==> config.mk <==
export PLATFORM = asap7
export DESIGN_NAME = proc_sequencer
export DESIGN_NICKNAME = d
export VERILOG_FILES = /design/src/rtl/proc_sequencer_pkg.sv /design/src/rtl/proc_sequencer_fetch_timer.sv /design/src/rtl/proc_sequencer.sv
export SDC_FILE = /design/constraint.sdc
export NUM_CORES = 1
export LEC_CHECK = 0
export CAP_MARGIN = 5
export CORE_MARGIN = 1
export CORE_UTILIZATION = 55
export CORNER = BC
export CTS_CLUSTER_DIAMETER = 8
export DETAILED_ROUTE_END_ITERATION = 10
export DONT_BUFFER_PORTS = 1
export GPL_TIMING_DRIVEN = 0
export PLACE_DENSITY = 0.73
export SETUP_SLACK_MARGIN = 5.0
export SYNTH_ARGS = -nofsm -noshare
export SYNTH_HDL_FRONTEND = slang
export SYNTH_SLANG_ARGS = --single-unit
==> constraint.sdc <==
# times in ps, capacitances in fF
create_clock -name clk -period 250 [get_ports clk]
set_input_delay 50 -clock clk [delete_from_list [all_inputs] [get_ports clk]]
set_output_delay 50 -clock clk [all_outputs]
set_load 0.5 [all_outputs]
==> src/rtl/proc_sequencer_pkg.sv <==
// Shared definitions for the processor sequencer and its control-signal decoder.
package proc_sequencer_pkg;

    typedef logic [3:0] state_t;

    localparam state_t S_IDLE       = 4'd0;
    localparam state_t S_FETCH      = 4'd1;
    localparam state_t S_FETCH_WAIT = 4'd2;
    localparam state_t S_DECODE     = 4'd3;
    localparam state_t S_ULA_OP     = 4'd4;
    localparam state_t S_STORE_RES  = 4'd5;
    localparam state_t S_STORE_REG  = 4'd6;
    localparam state_t S_HALT       = 4'd7;

    localparam logic [3:0] OP_HALT = 4'hF;
    localparam logic [3:0] OP_NOP  = 4'hE;

endpackage

==> src/rtl/proc_sequencer_fetch_timer.sv <==
// ROM fetch timeout counter. expired is high on the TIMEOUT-th wait cycle,
// so a wait that sees no rom_valid by then is abandoned on that same cycle.
module fetch_timer #(
    parameter int TIMEOUT = 15
) (
    input  logic clk,
    input  logic rst_n,
    input  logic clr,
    input  logic en,
    output logic expired
);

    localparam int CW = (TIMEOUT < 2) ? 1 : $clog2(TIMEOUT + 1);

    logic [CW-1:0] cnt;

    // Count wait cycles; hold once expired so the counter never wraps.
    always_ff @(posedge clk or negedge rst_n) begin
        if (!rst_n)
            cnt <= '0;
        else if (clr)
            cnt <= '0;
        else if (en && !expired)
            cnt <= cnt + 1'b1;
    end

    assign expired = (cnt == CW'(TIMEOUT - 1));

endmodule

==> src/rtl/proc_sequencer.sv <==
// Main control FSM: fetch handshake, IR, ULA wait, halt/pause, ROM timeout
// fault and retired-instruction count.
module proc_sequencer
    import proc_sequencer_pkg::*;
#(
    parameter int INSTR_W = 16,
    parameter int TIMEOUT = 15,
    parameter int CNT_W   = 16
) (
    input  logic               clk,
    input  logic               rst_n,
    input  logic               run,
    input  logic               resume,
    input  logic               rom_valid,
    input  logic [INSTR_W-1:0] instr_data,
    input  logic               ula_done,
    output logic [3:0]         state,
    output logic [3:0]         opcode,
    output logic [INSTR_W-1:0] ir,
    output logic               halted,
    output logic               fault,
    output logic [CNT_W-1:0]   retired
);

    state_t state_q, state_d;
    logic   tmr_clr, tmr_en, tmr_expired;
    logic   ir_load, retire, fault_set, fault_clr;

    fetch_timer #(.TIMEOUT(TIMEOUT)) u_fetch_timer (
        .clk     (clk),
        .rst_n   (rst_n),
        .clr     (tmr_clr),
        .en      (tmr_en),
        .expired (tmr_expired)
    );

    assign opcode = ir[INSTR_W-1 -: 4];
    assign state  = state_q;

    // State register.
    always_ff @(posedge clk or negedge rst_n) begin
        if (!rst_n)
            state_q <= S_IDLE;
        else
            state_q <= state_d;
    end

    // Next-state logic; run is only looked at on instruction boundaries.
    always_comb begin
        state_d = state_q;
        case (state_q)
            S_IDLE:       if (run) state_d = S_FETCH;
            S_FETCH:      state_d = S_FETCH_WAIT;
            S_FETCH_WAIT: begin
                // A valid word on the expiry cycle still wins over the timeout.
                if (rom_valid)        state_d = S_DECODE;
                else if (tmr_expired) state_d = S_HALT;
            end
            S_DECODE: begin
                if (opcode == OP_HALT)     state_d = S_HALT;
                else if (opcode == OP_NOP) state_d = run ? S_FETCH : S_IDLE;
                else                       state_d = S_ULA_OP;
            end
            S_ULA_OP:     if (ula_done) state_d = S_STORE_RES;
            S_STORE_RES:  state_d = S_STORE_REG;
            S_STORE_REG:  state_d = run ? S_FETCH : S_IDLE;
            S_HALT:       if (resume) state_d = S_FETCH;
            default:      state_d = S_IDLE;
        endcase
    end

    // Per-state strobes for the timer and datapath registers.
    always_comb begin
        tmr_clr   = (state_q == S_FETCH);
        tmr_en    = (state_q == S_FETCH_WAIT) && !rom_valid;
        ir_load   = (state_q == S_FETCH_WAIT) && rom_valid;
        fault_set = (state_q == S_FETCH_WAIT) && !rom_valid && tmr_expired;
        fault_clr = (state_q == S_HALT) && resume;
        retire    = ((state_q == S_DECODE) && ((opcode == OP_HALT) || (opcode == OP_NOP)))
                  || (state_q == S_STORE_REG);
        halted    = (state_q == S_HALT);
    end

    // IR, sticky fault flag and free-running retired counter.
    always_ff @(posedge clk or negedge rst_n) begin
        if (!rst_n) begin
            ir      <= '0;
            fault   <= 1'b0;
            retired <= '0;
        end else begin
            if (ir_load)        ir    <= instr_data;
            if (fault_set)      fault <= 1'b1;
            else if (fault_clr) fault <= 1'b0;
            if (retire)         retired <= retired + 1'b1;
        end
    end

endmodule

==> asap7_excerpts/config.mk <==
# Some lines of asap7/config.mk
# The design's config.mk overrides what is set with ?=.
export DONT_USE_CELLS          = *x1p*_ASAP7* *xp*_ASAP7*
export DONT_USE_CELLS          += SDF* ICG*
export IO_PLACER_H             ?= M4
export IO_PLACER_V             ?= M5
export MIN_ROUTING_LAYER       ?= M2
export MIN_CLK_ROUTING_LAYER   ?= M4
export MAX_ROUTING_LAYER       ?= M7
==> asap7_excerpts/tech.lef <==
# Some lines of asap7/lef/asap7_tech_1x_201209.lef
LAYER M1
  TYPE ROUTING ;
  DIRECTION VERTICAL ;
  PITCH 0.036 ;
  WIDTH 0.018 ;
END M1
LAYER M2
  TYPE ROUTING ;
  DIRECTION HORIZONTAL ;
  WIDTH 0.018 ;
  PITCH 0.045 0.036 ;
END M2
LAYER M3
  TYPE ROUTING ;
  DIRECTION VERTICAL ;
  PITCH 0.036 ;
  WIDTH 0.018 ;
END M3
LAYER M4
  TYPE ROUTING ;
  DIRECTION HORIZONTAL ;
  PITCH 0.048 ;
  WIDTH 0.024 ;
END M4
LAYER M5
  TYPE ROUTING ;
  DIRECTION VERTICAL ;
  PITCH 0.048 ;
  WIDTH 0.024 ;
END M5
LAYER M6
  TYPE ROUTING ;
  DIRECTION HORIZONTAL ;
  PITCH 0.064 ;
  WIDTH 0.032 ;
END M6
LAYER M7
  TYPE ROUTING ;
  DIRECTION VERTICAL ;
  PITCH 0.064 ;
  WIDTH 0.032 ;
  TYPE ROUTING ;
  DIRECTION VERTICAL ;
END M7
# Some lines of asap7/lef/asap7sc7p5t_28_R_1x_220121a.lef
SITE asap7sc7p5t
  CLASS CORE ;
  SIZE 0.054 BY 0.270 ;
END asap7sc7p5t
==> asap7_excerpts/setRC.tcl <==
# Some lines of asap7/setRC.tcl
# kohm/um and fF/um, for estimates until the routed wires are extracted.
set_layer_rc -layer M2 -resistance 4.62311E-02 -capacitance 1.84542E-01
set_layer_rc -layer M3 -resistance 3.63251E-02 -capacitance 1.53955E-01
set_layer_rc -layer M4 -resistance 2.03083E-02 -capacitance 1.89434E-01
set_layer_rc -layer M5 -resistance 1.93005E-02 -capacitance 1.71593E-01
set_layer_rc -layer M6 -resistance 1.18619E-02 -capacitance 1.76146E-01
set_layer_rc -layer M7 -resistance 1.25311E-02 -capacitance 1.47030E-01
set_wire_rc -signal -resistance 3.23151E-02 -capacitance 1.73323E-01
set_wire_rc -clock -resistance 5.13971E-02 -capacitance 1.44549E-01
==> asap7_excerpts/cells.lib <==
/* Excerpt of the cell library that the flow read, with its values unchanged. Cells: for some kinds
   of gate, the type with the most total area after synthesis of run 1. It also covers part of the
   worst setup path after layout of run 1. Some of that path's arcs have their delay table, with
   only the index points near the path's slews and loads. All files have the units and conditions of
   the first. Other cells, attributes and tables are omitted. */
/* asap7/lib/NLDM/asap7sc7p5t_AO_RVT_FF_nldm_211120.lib.gz */
library (asap7sc7p5t_AO_RVT_FF_nldm_211120) {
  delay_model : table_lookup;
  capacitive_load_unit (1,ff);
  leakage_power_unit : "1pW";
  time_unit : "1ps";
  voltage_unit : "1V";
  input_threshold_pct_fall : 50;
  input_threshold_pct_rise : 50;
  nom_temperature : 0;
  nom_voltage : 0.77;
  output_threshold_pct_fall : 50;
  output_threshold_pct_rise : 50;
  slew_lower_threshold_pct_fall : 10;
  slew_lower_threshold_pct_rise : 10;
  slew_upper_threshold_pct_fall : 90;
  slew_upper_threshold_pct_rise : 90;
  operating_conditions (PVT_0P77V_0C) {
    process : 1;
    temperature : 0;
    voltage : 0.77;
  }
  lu_table_template (delay_template_7x7_x1) {
    variable_1 : input_net_transition;
    variable_2 : total_output_net_capacitance;
  }
  cell (AO21x1_ASAP7_75t_R) {
    area : 0.08748;
    leakage_power () {
      value : 82.0151;
    }
    pin (Y) {
      direction : output;
      function : "(A1 * A2) + (B)";
    }
    pin (A1) {
      direction : input;
      capacitance : 0.620008;
    }
    pin (A2) {
      direction : input;
      capacitance : 0.634173;
    }
    pin (B) {
      direction : input;
      capacitance : 0.634463;
    }
  }
  cell (AO21x2_ASAP7_75t_R) {
    area : 0.10206;
    pin (Y) {
      direction : output;
      function : "(A1 * A2) + (B)";
      timing () {
        related_pin : "A2";
        timing_sense : positive_unate;
        timing_type : combinational;
        cell_fall (delay_template_7x7_x1) {
          index_1 ("20, 40, 80");
          index_2 ("2.88, 5.76, 11.52");
          values ( \
            "23.5467, 27.6445, 34.8209", \
            "28.4088, 32.6052, 39.9467", \
            "35.1963, 39.4532, 46.8562" \
          );
        }
      }
    }
    pin (A1) {
      direction : input;
      capacitance : 0.619635;
    }
    pin (A2) {
      direction : input;
      capacitance : 0.635558;
    }
    pin (B) {
      direction : input;
      capacitance : 0.635811;
    }
  }
}
/* asap7/lib/NLDM/asap7sc7p5t_INVBUF_RVT_FF_nldm_220122.lib.gz */
library (asap7sc7p5t_INVBUF_RVT_FF_nldm_211120) {
  lu_table_template (delay_template_7x7_x1) {
    variable_1 : input_net_transition;
    variable_2 : total_output_net_capacitance;
  }
  cell (BUFx6f_ASAP7_75t_R) {
    area : 0.1458;
    pin (Y) {
      direction : output;
      function : "A";
      timing () {
        related_pin : "A";
        timing_sense : positive_unate;
        timing_type : combinational;
        cell_fall (delay_template_7x7_x1) {
          index_1 ("10, 20");
          index_2 ("5.76, 11.52, 23.04");
          values ( \
            "14.9841, 17.745, 22.5971", \
            "18.0847, 20.795, 25.6444" \
          );
        }
      }
    }
    pin (A) {
      direction : input;
      capacitance : 1.33316;
    }
  }
  cell (INVx1_ASAP7_75t_R) {
    area : 0.04374;
    leakage_power () {
      value : 32.6162;
    }
    pin (Y) {
      direction : output;
      function : "!A";
    }
    pin (A) {
      direction : input;
      capacitance : 0.683716;
    }
  }
}
/* asap7/lib/NLDM/asap7sc7p5t_SIMPLE_RVT_FF_nldm_211120.lib.gz */
library (asap7sc7p5t_SIMPLE_RVT_FF_nldm_250407) {
  lu_table_template (delay_template_7x7) {
    variable_1 : input_net_transition;
    variable_2 : total_output_net_capacitance;
  }
  cell (OR3x1_ASAP7_75t_R) {
    area : 0.08748;
    pin (Y) {
      direction : output;
      function : "(A) + (B) + (C)";
      timing () {
        related_pin : "A";
        timing_sense : positive_unate;
        timing_type : combinational;
        cell_fall (delay_template_7x7) {
          index_1 ("10, 20, 40");
          index_2 ("2.88, 5.76, 11.52");
          values ( \
            "26.045, 33.4353, 47.1098", \
            "28.8915, 36.2849, 49.9621", \
            "33.542, 41.0852, 54.8386" \
          );
        }
      }
    }
    pin (A) {
      direction : input;
      capacitance : 0.653695;
    }
    pin (B) {
      direction : input;
      capacitance : 0.613187;
    }
    pin (C) {
      direction : input;
      capacitance : 0.646268;
    }
  }
  cell (OR5x1_ASAP7_75t_R) {
    area : 0.11664;
    pin (Y) {
      direction : output;
      function : "(A) + (B) + (C) + (D) + (E)";
      timing () {
        related_pin : "D";
        timing_sense : positive_unate;
        timing_type : combinational;
        cell_fall (delay_template_7x7) {
          index_1 ("10, 20");
          index_2 ("1.44, 2.88");
          values ( \
            "35.1254, 40.2692", \
            "36.7786, 41.9195" \
          );
        }
      }
    }
    pin (A) {
      direction : input;
      capacitance : 0.56734;
    }
    pin (B) {
      direction : input;
      capacitance : 0.522478;
    }
    pin (C) {
      direction : input;
      capacitance : 0.520474;
    }
    pin (D) {
      direction : input;
      capacitance : 0.52088;
    }
    pin (E) {
      direction : input;
      capacitance : 0.561649;
    }
  }
  cell (XNOR2x1_ASAP7_75t_R) {
    area : 0.17496;
    pin (Y) {
      direction : output;
      function : "(A * B) + (!A * !B)";
      timing () {
        related_pin : "B";
        timing_sense : non_unate;
        timing_type : combinational;
        cell_rise (delay_template_7x7) {
          index_1 ("10, 20");
          index_2 ("0.72, 1.44");
          values ( \
            "8.69749, 10.626", \
            "10.4827, 12.7339" \
          );
        }
      }
    }
    pin (A) {
      direction : input;
      capacitance : 1.68122;
    }
    pin (B) {
      direction : input;
      capacitance : 1.69924;
    }
  }
}
/* asap7/lib/NLDM/asap7sc7p5t_SEQ_RVT_FF_nldm_220123.lib */
library (asap7sc7p5t_SEQ_RVT_FF_nldm_220123) {
  lu_table_template (delay_template_7x7) {
    variable_1 : input_net_transition;
    variable_2 : total_output_net_capacitance;
  }
  cell (DFFASRHQNx1_ASAP7_75t_R) {
    area : 0.37908;
    leakage_power () {
      value : 190.671;
    }
    pin (QN) {
      direction : output;
      function : "IQN";
      timing () {
        related_pin : "CLK";
        timing_sense : non_unate;
        timing_type : rising_edge;
        cell_fall (delay_template_7x7) {
          index_1 ("20, 40");
          index_2 ("1.44, 2.88, 5.76");
          values ( \
            "44.7739, 51.0991, 60.73", \
            "48.9207, 55.2367, 64.8754" \
          );
        }
      }
    }
    pin (CLK) {
      direction : input;
      capacitance : 0.503152;
    }
    pin (D) {
      direction : input;
      capacitance : 0.623429;
    }
    pin (RESETN) {
      direction : input;
      capacitance : 0.802909;
    }
    pin (SETN) {
      direction : input;
      capacitance : 1.16446;
    }
    ff (IQN,IQNN) {
      clear : "!SETN";
      clocked_on : "CLK";
      next_state : "!D";
      preset : "!RESETN";
    }
  }
}
* Use of the excerpt's cells after synthesis of run 1
** Instances and area
- DFFASRHQNx1 :: number 40, area of all instances 15.163 um^2
- AO21x1 :: number 20, area of all instances 1.750 um^2
- INVx1 :: number 39, area of all instances 1.706 um^2
- XNOR2x1 :: number 5, area of all instances 0.875 um^2
- OR3x1 :: number 7, area of all instances 0.612 um^2
- OR5x1 :: number 3, area of all instances 0.350 um^2
- BUFx6f :: number 2, area of all instances 0.292 um^2
- AO21x2 :: number 1, area of all instances 0.102 um^2
- other types (25) :: number 90, area of all instances 9.185 um^2
- total :: number 207, area of all instances 30.035 um^2

* Slew, load and delay along the final worst setup path of run 1
With extracted wires. A load is pins plus wire; the timer also models wire resistance, so a delay can differ from the table's value at that load.
** Start of the path
- Kind :: reg2reg
- Launch clock arrival :: 38.9 ps
** Arcs
- DFFASRHQNx1 :: timing arc CLK to QN, transitions rise to fall, wire delay to the input 0.0 ps, slew at the input 27.1 ps, fanout 3, load 2.98 fF, cell delay 52.8 ps
- OR3x1 :: timing arc A to Y, transitions fall to fall, wire delay to the input 0.1 ps, slew at the input 27.8 ps, fanout 4, load 3.03 fF, cell delay 30.9 ps
- OR4x1 :: timing arc D to Y, transitions fall to fall, wire delay to the input 0.4 ps, slew at the input 20.7 ps, fanout 3, load 2.92 fF, cell delay 35.3 ps
- AO21x2 :: timing arc A2 to Y, transitions fall to fall, wire delay to the input 0.5 ps, slew at the input 21.7 ps, fanout 3, load 2.88 fF, cell delay 23.7 ps
- BUFx6f :: timing arc A to Y, transitions fall to fall, wire delay to the input 0.4 ps, slew at the input 12.1 ps, fanout 10, load 8.41 fF, cell delay 16.4 ps
- OR5x1 :: timing arc D to Y, transitions fall to fall, wire delay to the input 1.5 ps, slew at the input 12.2 ps, fanout 1, load 1.79 fF, cell delay 36.7 ps
- XNOR2x1 :: timing arc B to Y, transitions fall to rise, wire delay to the input 0.1 ps, slew at the input 17.5 ps, fanout 1, load 0.89 fF, cell delay 10.5 ps
** At the end point
- Arrival :: 248.4 ps
- Data required time :: 275.7 ps
- Setup slack :: 27.3 ps

==> results of run 1 <==
-- registers in the layout, summed over array words and instances, names as in the netlist --
register,cells
state,3
u_fetch_timer.cnt,4
fault,1
ir,16
retired,16
-- metrics by stage --
| step | setup WS [ps] | hold slack (ps) | util | cell area [µm²] |
|---|---|---|---|---|
| 2_1_floorplan | 46.2 | 33.1 | - | 31.7 |
| 3_3_place_gp | 34.6 | 33.8 | 0.622 | 33.3 |
| 3_5_place_dp | 33.3 | 33.7 | 0.622 | 33.3 |
| 4_1_cts | 28.5 | 7.37 | 0.638 | 34.1 |
| 5_1_grt | 21.8 | 5.40 | 0.638 | 34.1 |
| 6_report | 27.3 | 8.07 | 0.638 | 34.1 |
-- final cells by class --
class	count	area, µm²
buffer	13	1.11
sequential	40	15.2
fill	302	19.4
multi-input combinational	111	11.8
clock inverter	1	0.0729
timing repair buffer	1	0.0729
tie	41	1.79
inverter	41	1.84
clock buffer	7	0.671
tap	54	1.57
-- placed cells by master (no fill, tap or decap), types with 3 or more instances in the layout --
cell type / n
OR4x1: 9
TIEHIx1: 40
AND2x2: 5
DFFASRHQNx1: 40
AOI21x1: 3
XNOR2x1: 5
AND3x1: 5
AO21x1: 20
OR2x2: 4
OAI21x1: 3
BUFx2: 17
XNOR2x2: 10
NAND2x1: 5
INVx1: 39
OR3x1: 7
OR5x1: 3
NOR2x1: 15
OR4x2: 3
-- timing repair --
| action | 4_1_cts | 5_1_grt |
|---|---|---|
| gates resized for setup | 0 | 0 |
| hold endpoints to repair | 40 | 0 |
| hold buffers | 1 | 0 |
| endpoints found under the setup margin | 0 | 0 |
-- Yosys cell counts, drive strengths merged (2+ instances only) --
| cell type | number |
|---|---|
| BUF | 13 |
| OR3 | 10 |
| OR5 | 3 |
| DFFASRHQN | 40 |
| XOR2 | 2 |
| OR4 | 12 |
| AND3 | 5 |
| AOI21 | 3 |
| XNOR2 | 15 |
| OAI21 | 3 |
| AO21 | 21 |
| AND2 | 5 |
| INV | 41 |
| NOR2 | 15 |
| AND4 | 2 |
| OR2 | 5 |
| OA211 | 2 |
| NAND2 | 5 |
-- cell families (layout without fill, tap and decap cells) --
logic type,after synthesis,count (layout)
other,2,41
buffers and inverters,54,63
AO/OA/AOI/OAI,32,32
flip-flops,40,40
XOR/XNOR,17,17
AND/OR/NAND/NOR,62,62
-- worst paths after layout --
kind / from / to / depth (start not counted)
max: ir[13] / retired[12] / 6
min: instr_data[8] / ir[8] / 1
max reg2reg: ir[13] / retired[12] / 6
min reg2reg: retired[13] / retired[13] / 2
max in group asynchronous: rst_n / ir[2] / 1
min in group asynchronous: rst_n / retired[4] / 1
-- critical path, cell delays in order, from the launching register on --
cell	delay, ps
DFFASRHQNx1	53
OR3x1	31
OR4x1	35
AO21x2	24
BUFx6f	16
OR5x1	37
XNOR2x1	11
-- power by group through the flow --
stage                     logic [µW]  clock network (µW)  registers, µW
after floorplan                  356                   0            384
after CTS                        394                 144            386
final                            392                 141            385
after global routing             413                 150            391
after detailed placement         388                   0            392
after global placement           386                   0            391
-- layer usage --
layer  vias up  global-route usage  share of wire
M1         699                   -              -
M3         142               0.138           0.45
M4          37              0.0461           0.13
M7           -                   0              0
M6           0                   0              0
M5           0              0.0326          0.064
M2        1000               0.160           0.35
==> run metrics, run 1 <==
Yosys Warn Count=1; TritonCTS clock tree=built; Worst EP arrival=248 ps; Async S/R FF share, synth=1.00; Clock Tree Buf Depth=2; largest family of logic cells by synthesized area=simple AND/OR/NAND/NOR gates; min cycle time layout=about 220 ps; DR WL/cell=1.66 µm; crit start category=flip-flop; Gate power share=0.427; die area=88.2 µm²; Core Box Area=53.5 µm²; GPL Wtd Cong=0.550; WS Path Type=flip-flop to flip-flop; clock-pin slew on the worst setup and hold paths=28 ps; post-synthesis adder-cell area fraction=0; IO Pins=64; 1st-pass router iterations=3; peak supply drop=0.00518 V; Total Wirelength=512 µm; gr usage total=0.0759; xor/xnor share of the synthesized area=0.0932; sw power=336 µW; P_leak=0.0157 µW; RSZ-0062 raised after global routing=no; Seq/Total Area, Yosys=0.505; total congestion overflow=0; Post-Syn Area=30.0 µm²; Crit Path Max Fanout=10; synth-to-layout area growth=13.6%; Net Sw Frac=0.366; total power=between 900 and 1000 µW; Fin. Hold Viols=0; die height=around 9.4 µm; Die X=9.39 µm; max_cap viols=0; total number of vias=1,878; Clock Power Share=0.154; # setup viols final=0; final period utilization=0.891; Clock Tree Root=BUFx2; Pint=between 500 and 600 µW; post-synth cell types=33; first-pass GRT wire length=844 µm; 1st-iter DRT viols=a little under 70; fin. max-slew vios=0; largest net degree at the start of global routing=just over 40; clock latency on the worst-skew pair=39 ps; DRC Markers=0; Synth area leader=DFFASRHQNx1; ANT nets after route=0; Syn Inst Count=207; vias in the first global route=1,803; M3 Wirelength=232 µm; Fmax=4.49 GHz; fraction of layout cells with a size suffix above 1=0.220; Setup TNS Final=0 ps; Slew @ Worst Pin=134 ps; dpl hpwl=between 300 and 400 µm; Sequential Power Share=0.419; simple-gate share of the synthesized area=0.196; number of buffers created by CTS=5; post-CTS setup buffer count=0; Compound-Gate Fraction of Synth Area=0.105; outcome=complete, no violations; PortBufs=0; Post-synth top flop=DFFASRHQNx1; crit end category=flip-flop; WL M4=64 µm; H-tree Lvls=2; Slew headroom=0.581; Seq cells post-synth=40; worst path required time=~280 ps; Cells after DPL=300; post-DR vias/cell=just over 6; Clock Sink Count=40; worst clock skew=3.96 ps; Hold Crit Class=primary input to flip-flop; Power per Cell Area=26,900 nW/µm²; antenna cells=0; Layout Cells excl Fill=309; wl on M2=181 µm; Std-Cell Rows=27; Final #Nets=276; top cell type's share of synthesized area=0.505; Initial Util=0.561; R2R setup slack=27 ps; synth top area cells=DFFASRHQNx1, AO21x1, INVx1; syn avg cell area=0.145 µm²
No activity file was read; power rests on OpenSTA's default activity.
==> run 2, diff against run 1 <==
--- a/config.mk
+++ b/config.mk
@@ -7,13 +7,14 @@
 export LEC_CHECK = 0
 export CAP_MARGIN = 5
 export CORE_MARGIN = 1
-export CORE_UTILIZATION = 55
+export CORE_UTILIZATION = 48
 export CORNER = BC
 export CTS_CLUSTER_DIAMETER = 8
+export CTS_CLUSTER_SIZE = 14
 export DETAILED_ROUTE_END_ITERATION = 10
 export DONT_BUFFER_PORTS = 1
 export GPL_TIMING_DRIVEN = 0
-export PLACE_DENSITY = 0.73
+export PLACE_DENSITY = 0.65
 export SETUP_SLACK_MARGIN = 5.0
 export SYNTH_ARGS = -nofsm -noshare
 export SYNTH_HDL_FRONTEND = slang
==> constraint.sdc (replaced) <==
# times in ps, capacitances in fF
create_clock -name clk -period 250 [get_ports clk]
set_input_delay 37.5 -clock clk [delete_from_list [all_inputs] [get_ports clk]]
set_output_delay 37.5 -clock clk [all_outputs]
set_load 0.5 [all_outputs]
==> run metrics, run 2 (synthesis gave the netlist of run 1 again) <==
outcome=complete, no violations; hold buffers post-CTS=16; H-tree Lvls=2; WL M4=52 µm; final period utilization=0.875; cell depth of the worst setup path=6; GPL Wtd Cong=about 0.51; Gate power share=0.428; sw power=336 µW; ANT nets after route=0; synth-to-layout area growth=18.1%; r2r endpoint=retired[12]; Placement Cell Area=33.4 µm²; TritonCTS clock tree=built; Setup crit start=ir[14]; Final #Nets=between 200 and 300; Power per Cell Area=26,100 nW/µm²; Critical Path End=retired[12]; crit path buf inv count=1; worst clock skew=3.27 ps; total power=926 µW; DR WL/cell=1.63 µm; Clock Power Share=0.157; total number of vias=around 2,000; CP max stage delay=around 52 ps; WS Path Type=flip-flop to flip-flop; first-pass GRT wire length=between 800 and 900 µm; 1st-pass router iterations=3; fin. max-slew vios=0; clock latency on the worst-skew pair=39 ps; clock-pin slew on the worst setup and hold paths=27 ps; Slew headroom=0.599; crit end category=flip-flop; Sequential Power Share=0.415; Clock Sink Count=40; Cells after DPL=304; path depth of the worst reg2reg path=6; RSZ-0062 raised after global routing=no; Fmax=around 4.6 GHz; post-CTS setup buffer count=0; R2R setup slack=31 ps; biggest regs=ir: 16 flops, retired: 16 flops, u_fetch_timer.cnt: 4 flops; Worst EP arrival=245 ps; IO Pins=64; crit start category=flip-flop; Fin Hold WS=2.95 ps; P_leak=between 0.015 and 0.02 µW; Net Sw Frac=0.363; max_cap viols=0; FF/Latch Area=between 15 and 20 µm²; R2R Path Start=ir[14]; slowest CP cell=DFFASRHQNx1; worst path required time=277 ps; vias in the first global route=1,987; die area=98.2 µm²; # setup viols final=0; Initial Util=0.487; design area=35.5 µm²; most frequent cells in the layout=DFFASRHQNx1, TIEHIx1, INVx1; die height=9.91 µm; Top Family by Delay on Critical Path=simple AND/OR/NAND/NOR gates; Clock Tree Buf Depth=2; total congestion overflow=0; Fin. Hold Viols=0; number of buffers created by CTS=5; gr usage total=0.0691; antenna cells=0; wl on M2=189 µm; Resized Gates After CTS=0; uppermost layer routed=M5; CP Cell Sequence=OR3x1 > OR4x1 > AO21x2 > BUFx6f > OR5x1 > XNOR2x1; fill count=roughly 360; Std-Cell Rows=29; M3 Wirelength=259 µm; Clock Tree Root=BUFx2; Pint=around 590 µW; 1st-iter DRT viols=between 50 and 60; Die X=9.91 µm; Setup TNS Final=0 ps; Core Box Area=around 62 µm²; dpl hpwl=397 µm; fraction of layout cells with a size suffix above 1=0.266; post-DR vias/cell=5.99; Multi-input gate area=11.8 µm²; PortBufs=0; Total Wirelength=536 µm; Crit Path Max Fanout=10; largest net degree at the start of global routing=41; peak supply drop=0.00413 V; min cycle time layout=219 ps; Layout Cells excl Fill=329; Hold Crit Class=primary input to flip-flop; Slew @ Worst Pin=128 ps; DRC Markers=0
run 2: cell types whose count changed in the layout (fill, tap and decap cells not counted), sizes merged:
cell / previous run / this run
BUF: 21 / 37
run 2: layout make-up:
class / count / share of cell area
Buffer: 13 / 0.0312
Clock buffer: 7 / 0.0201
Clock inverter: 1 / 0.00206
Inverter: 41 / 0.0518
Multi-Input combinational cell: 111 / 0.334
Sequential cell: 40 / 0.428
Tap cell: 58 / 0.0477
Tie cell: 41 / 0.0506
Timing Repair Buffer: 17 / 0.0350
run 2: metrics by stage:
step	setup WS [ps]	utilization
6_report	31.4	0.574
2_1_floorplan	46.2	-
3_5_place_dp	35.9	0.542
3_3_place_gp	35.8	0.542
5_1_grt	24.8	0.574
4_1_cts	30.9	0.573
run 2: worst min-delay path by stage:
stage	to	depth (start not counted)	start	slack (ps)
5_1_grt	fault	2	rom_valid	0.4
4_1_cts	fault	2	resume	0.6
2_1_floorplan	fault	0	rst_n	21
3_3_place_gp	ir[8]	0	rst_n	21
3_5_place_dp	ir[6]	0	rst_n	21
6_report	fault	2	rom_valid	3
run 2: power groups by stage:
| stage | clock, µW | combinational, µW | sequential, µW |
|---|---|---|---|
| CTS | 147 | 400 | 385 |
| detailed placement | 0 | 389 | 391 |
| global route | 155 | 422 | 391 |
| finish | 145 | 396 | 384 |
| floorplan | 0 | 356 | 384 |
| global placement | 0 | 387 | 390 |
run 2: per-layer routing:
| layer | global-route usage | vias up |
|---|---|---|
| M4 | 0.0318 | 51 |
| M1 | - | 732 |
| M7 | 0 | - |
| M5 | 0.0220 | 0 |
| M2 | 0.145 | 1070 |
| M3 | 0.140 | 119 |
| M6 | 0 | 0 |
==> run 3, diff against run 2 <==
--- a/config.mk
+++ b/config.mk
@@ -5,16 +5,16 @@
 export SDC_FILE = /design/constraint.sdc
 export NUM_CORES = 1
 export LEC_CHECK = 0
+export ABC_AREA = 1
 export CAP_MARGIN = 5
 export CORE_MARGIN = 1
-export CORE_UTILIZATION = 48
+export CORE_UTILIZATION = 35
 export CORNER = BC
 export CTS_CLUSTER_DIAMETER = 8
 export CTS_CLUSTER_SIZE = 14
 export DETAILED_ROUTE_END_ITERATION = 10
 export DONT_BUFFER_PORTS = 1
 export GPL_TIMING_DRIVEN = 0
-export PLACE_DENSITY = 0.65
 export SETUP_SLACK_MARGIN = 5.0
 export SYNTH_ARGS = -nofsm -noshare
 export SYNTH_HDL_FRONTEND = slang
==> run metrics, run 3 <==
peak supply drop=0.00472 V; worst path required time=278 ps; Clock Tree Root=BUFx2; Crit Path Max Fanout=10; R2R setup slack=roughly 46 ps; Total Wirelength=578 µm; Worst EP arrival=232 ps; min cycle time layout=slightly above 200 ps; crit start category=flip-flop; die area=138 µm²; synth-to-layout area growth=13.7%; ANT nets after route=0; post-DR vias/cell=5.73; Seq cells post-synth=40; number of buffers created by CTS=5; Slew headroom=0.587; Synth area leader=DFFASRHQNx1; fin. max-slew vios=0; Post-Syn Area=about 33 µm²; Fin. Hold Viols=0; most frequent cells in the layout=INVx1, DFFASRHQNx1, TIEHIx1; top cell type's share of synthesized area=0.455; 1st-iter DRT viols=70; Final #Nets=318; path depth of the worst reg2reg path=7; most common cell in the netlist=INVx1; Slew @ Worst Pin=between 100 and 150 ps; clock-pin slew on the worst setup and hold paths=28 ps; Die X=11.8 µm; Power per Cell Area=22,900 nW/µm²; antenna cells=0; Yosys Warn Count=1; Post-synth top flop=DFFASRHQNx1; gr usage total=0.0524; WS Path Type=flip-flop to flip-flop; biggest regs=ir: 16 flops, retired: 16 flops, u_fetch_timer.cnt: 4 flops; worst hold path depth=2; 1st-pass router iterations=3; post-synth cell types=29; synth top area cells=DFFASRHQNx1, NAND2x1, INVx1; Std-Cell Rows=35; first-pass GRT wire length=930 µm; TritonCTS clock tree=built; dpl hpwl=457 µm; RSZ-0062 raised after global routing=no; Hold Crit Class=primary input to flip-flop; worst clock skew=3.41 ps; crit end category=flip-flop; total number of vias=about 2,100; # setup viols final=0; Async S/R FF share, synth=1.00; Commonest cells post-synth=INVx1, DFFASRHQNx1, NAND2x1, AND3x1, NOR2x1; vias in the first global route=2,017; total congestion overflow=0; Fin Hold WS=about 4.2 ps; IO Pins=between 60 and 70; clock latency on the worst-skew pair=39 ps; Initial Util=0.363; DR WL/cell=1.58 µm; post-CTS setup buffer count=0; final period utilization=0.817; outcome=complete, no violations; syn avg cell area=0.134 µm²; die height=11.8 µm; Setup TNS Final=0 ps; commonest non-fill, non-tap cell in the layout=INVx1; total power=866 µW; H-tree Lvls=2; largest net degree at the start of global routing=between 40 and 50; max_cap viols=0; Seq/Total Area, Yosys=0.455; Clock Tree Buf Depth=2; Core Box Area=91.9 µm²; Clock Sink Count=40; P_leak=0.0165 µW; Syn Inst Count=roughly 250; Core Util, Final=0.413; PortBufs=0; Fmax=4.89 GHz; GPL Wtd Cong=0.548; DRC Markers=0; fraction of layout cells with a size suffix above 1=0.166
## run 3: cell count changes after synthesis, moves of 5 or more
cell | before | now
AND3x1 | 5 | 22
AOI21x1 | 3 | 8
INVx1 | 39 | 47
NAND2x1 | 5 | 24
NOR2x1 | 15 | 21
OA21x2 | 1 | 7
OR3x1 | 7 | 2
OR4x1 | 9 | 1
XNOR2x1 | 5 | 0
XNOR2x2 | 10 | 0
XOR2x2 | 2 | 8
## run 3: cell type report
cell class / count / area, µm²
Fill cell: 471 / 53.9
Sequential cell: 40 / 15.2
Multi-Input combinational cell: 142 / 14.6
Inverter: 50 / 2.25
Tap cell: 70 / 2.04
Tie cell: 41 / 1.79
Buffer: 14 / 1.21
Clock buffer: 6 / 0.598
Timing Repair Buffer: 2 / 0.146
Clock inverter: 1 / 0.0875
## run 3: path summary, 6_finish.rpt
path                                    start          end
worst max register to register       state[1]  retired[15]
worst min register to register    retired[11]  retired[11]
worst max-delay path                 state[1]  retired[15]
max in group asynchronous               rst_n       ir[13]
worst min-delay path            instr_data[5]        ir[5]
min in group asynchronous               rst_n   retired[7]
## run 3: logic make-up (layout without fill, tap and decap cells)
kind of cell | Yosys count | in the layout | share of synthesized area
other cells | 2 | 41 | 0.00262
simple gates | 88 | 88 | 0.255
compound gates | 44 | 44 | 0.134
buf+inv | 64 | 73 | 0.104
flops | 40 | 40 | 0.455
xor+xnor | 10 | 10 | 0.0490
## run 3: where the power goes
group	total [µW]	leakage [µW]	internal, µW	switching (µW)
Combinational	395	0.0117	163	232
Sequential	335	0.00430	293	42.1
Clock	137	0.000511	56.8	79.7
## run 3: critical path, cell delays in order, from the launching register on
cell and delay (ps):
DFFASRHQNx1 46, BUFx6f 19, NOR2x2 13, NAND2x1 12
OAI21x1 30, NAND2x1 30, NOR2x1 12, XOR2x2 25
## run 3: metrics by stage
step           std cells  cell area, µm²  setup slack, ps
3_3_place_gp         357            37.1             50.6
2_1_floorplan        287            35.0             65.8
5_1_grt              366            37.9             38.6
3_5_place_dp         357            37.1             49.8
4_1_cts              366            37.9             45.7
6_report             366            37.9             45.7
## run 3: timing repair
item,in CTS,in global routing
setup endpoints to repair,0,0
hold buffers,2,0
hold endpoints to repair,41,0
gates resized for setup,0,0
## run 3: routing by layer
layer | global-route usage | wire length [µm] | vias to the layer above
M4 | 0.0289 | 65 | 30
M6 | 0 | 0 | 0
M1 | - | - | 814
M3 | 0.0990 | 255 | 117
M2 | 0.111 | 224 | 1136
M7 | 0 | 0 | -
M5 | 0.0206 | 33 | 0
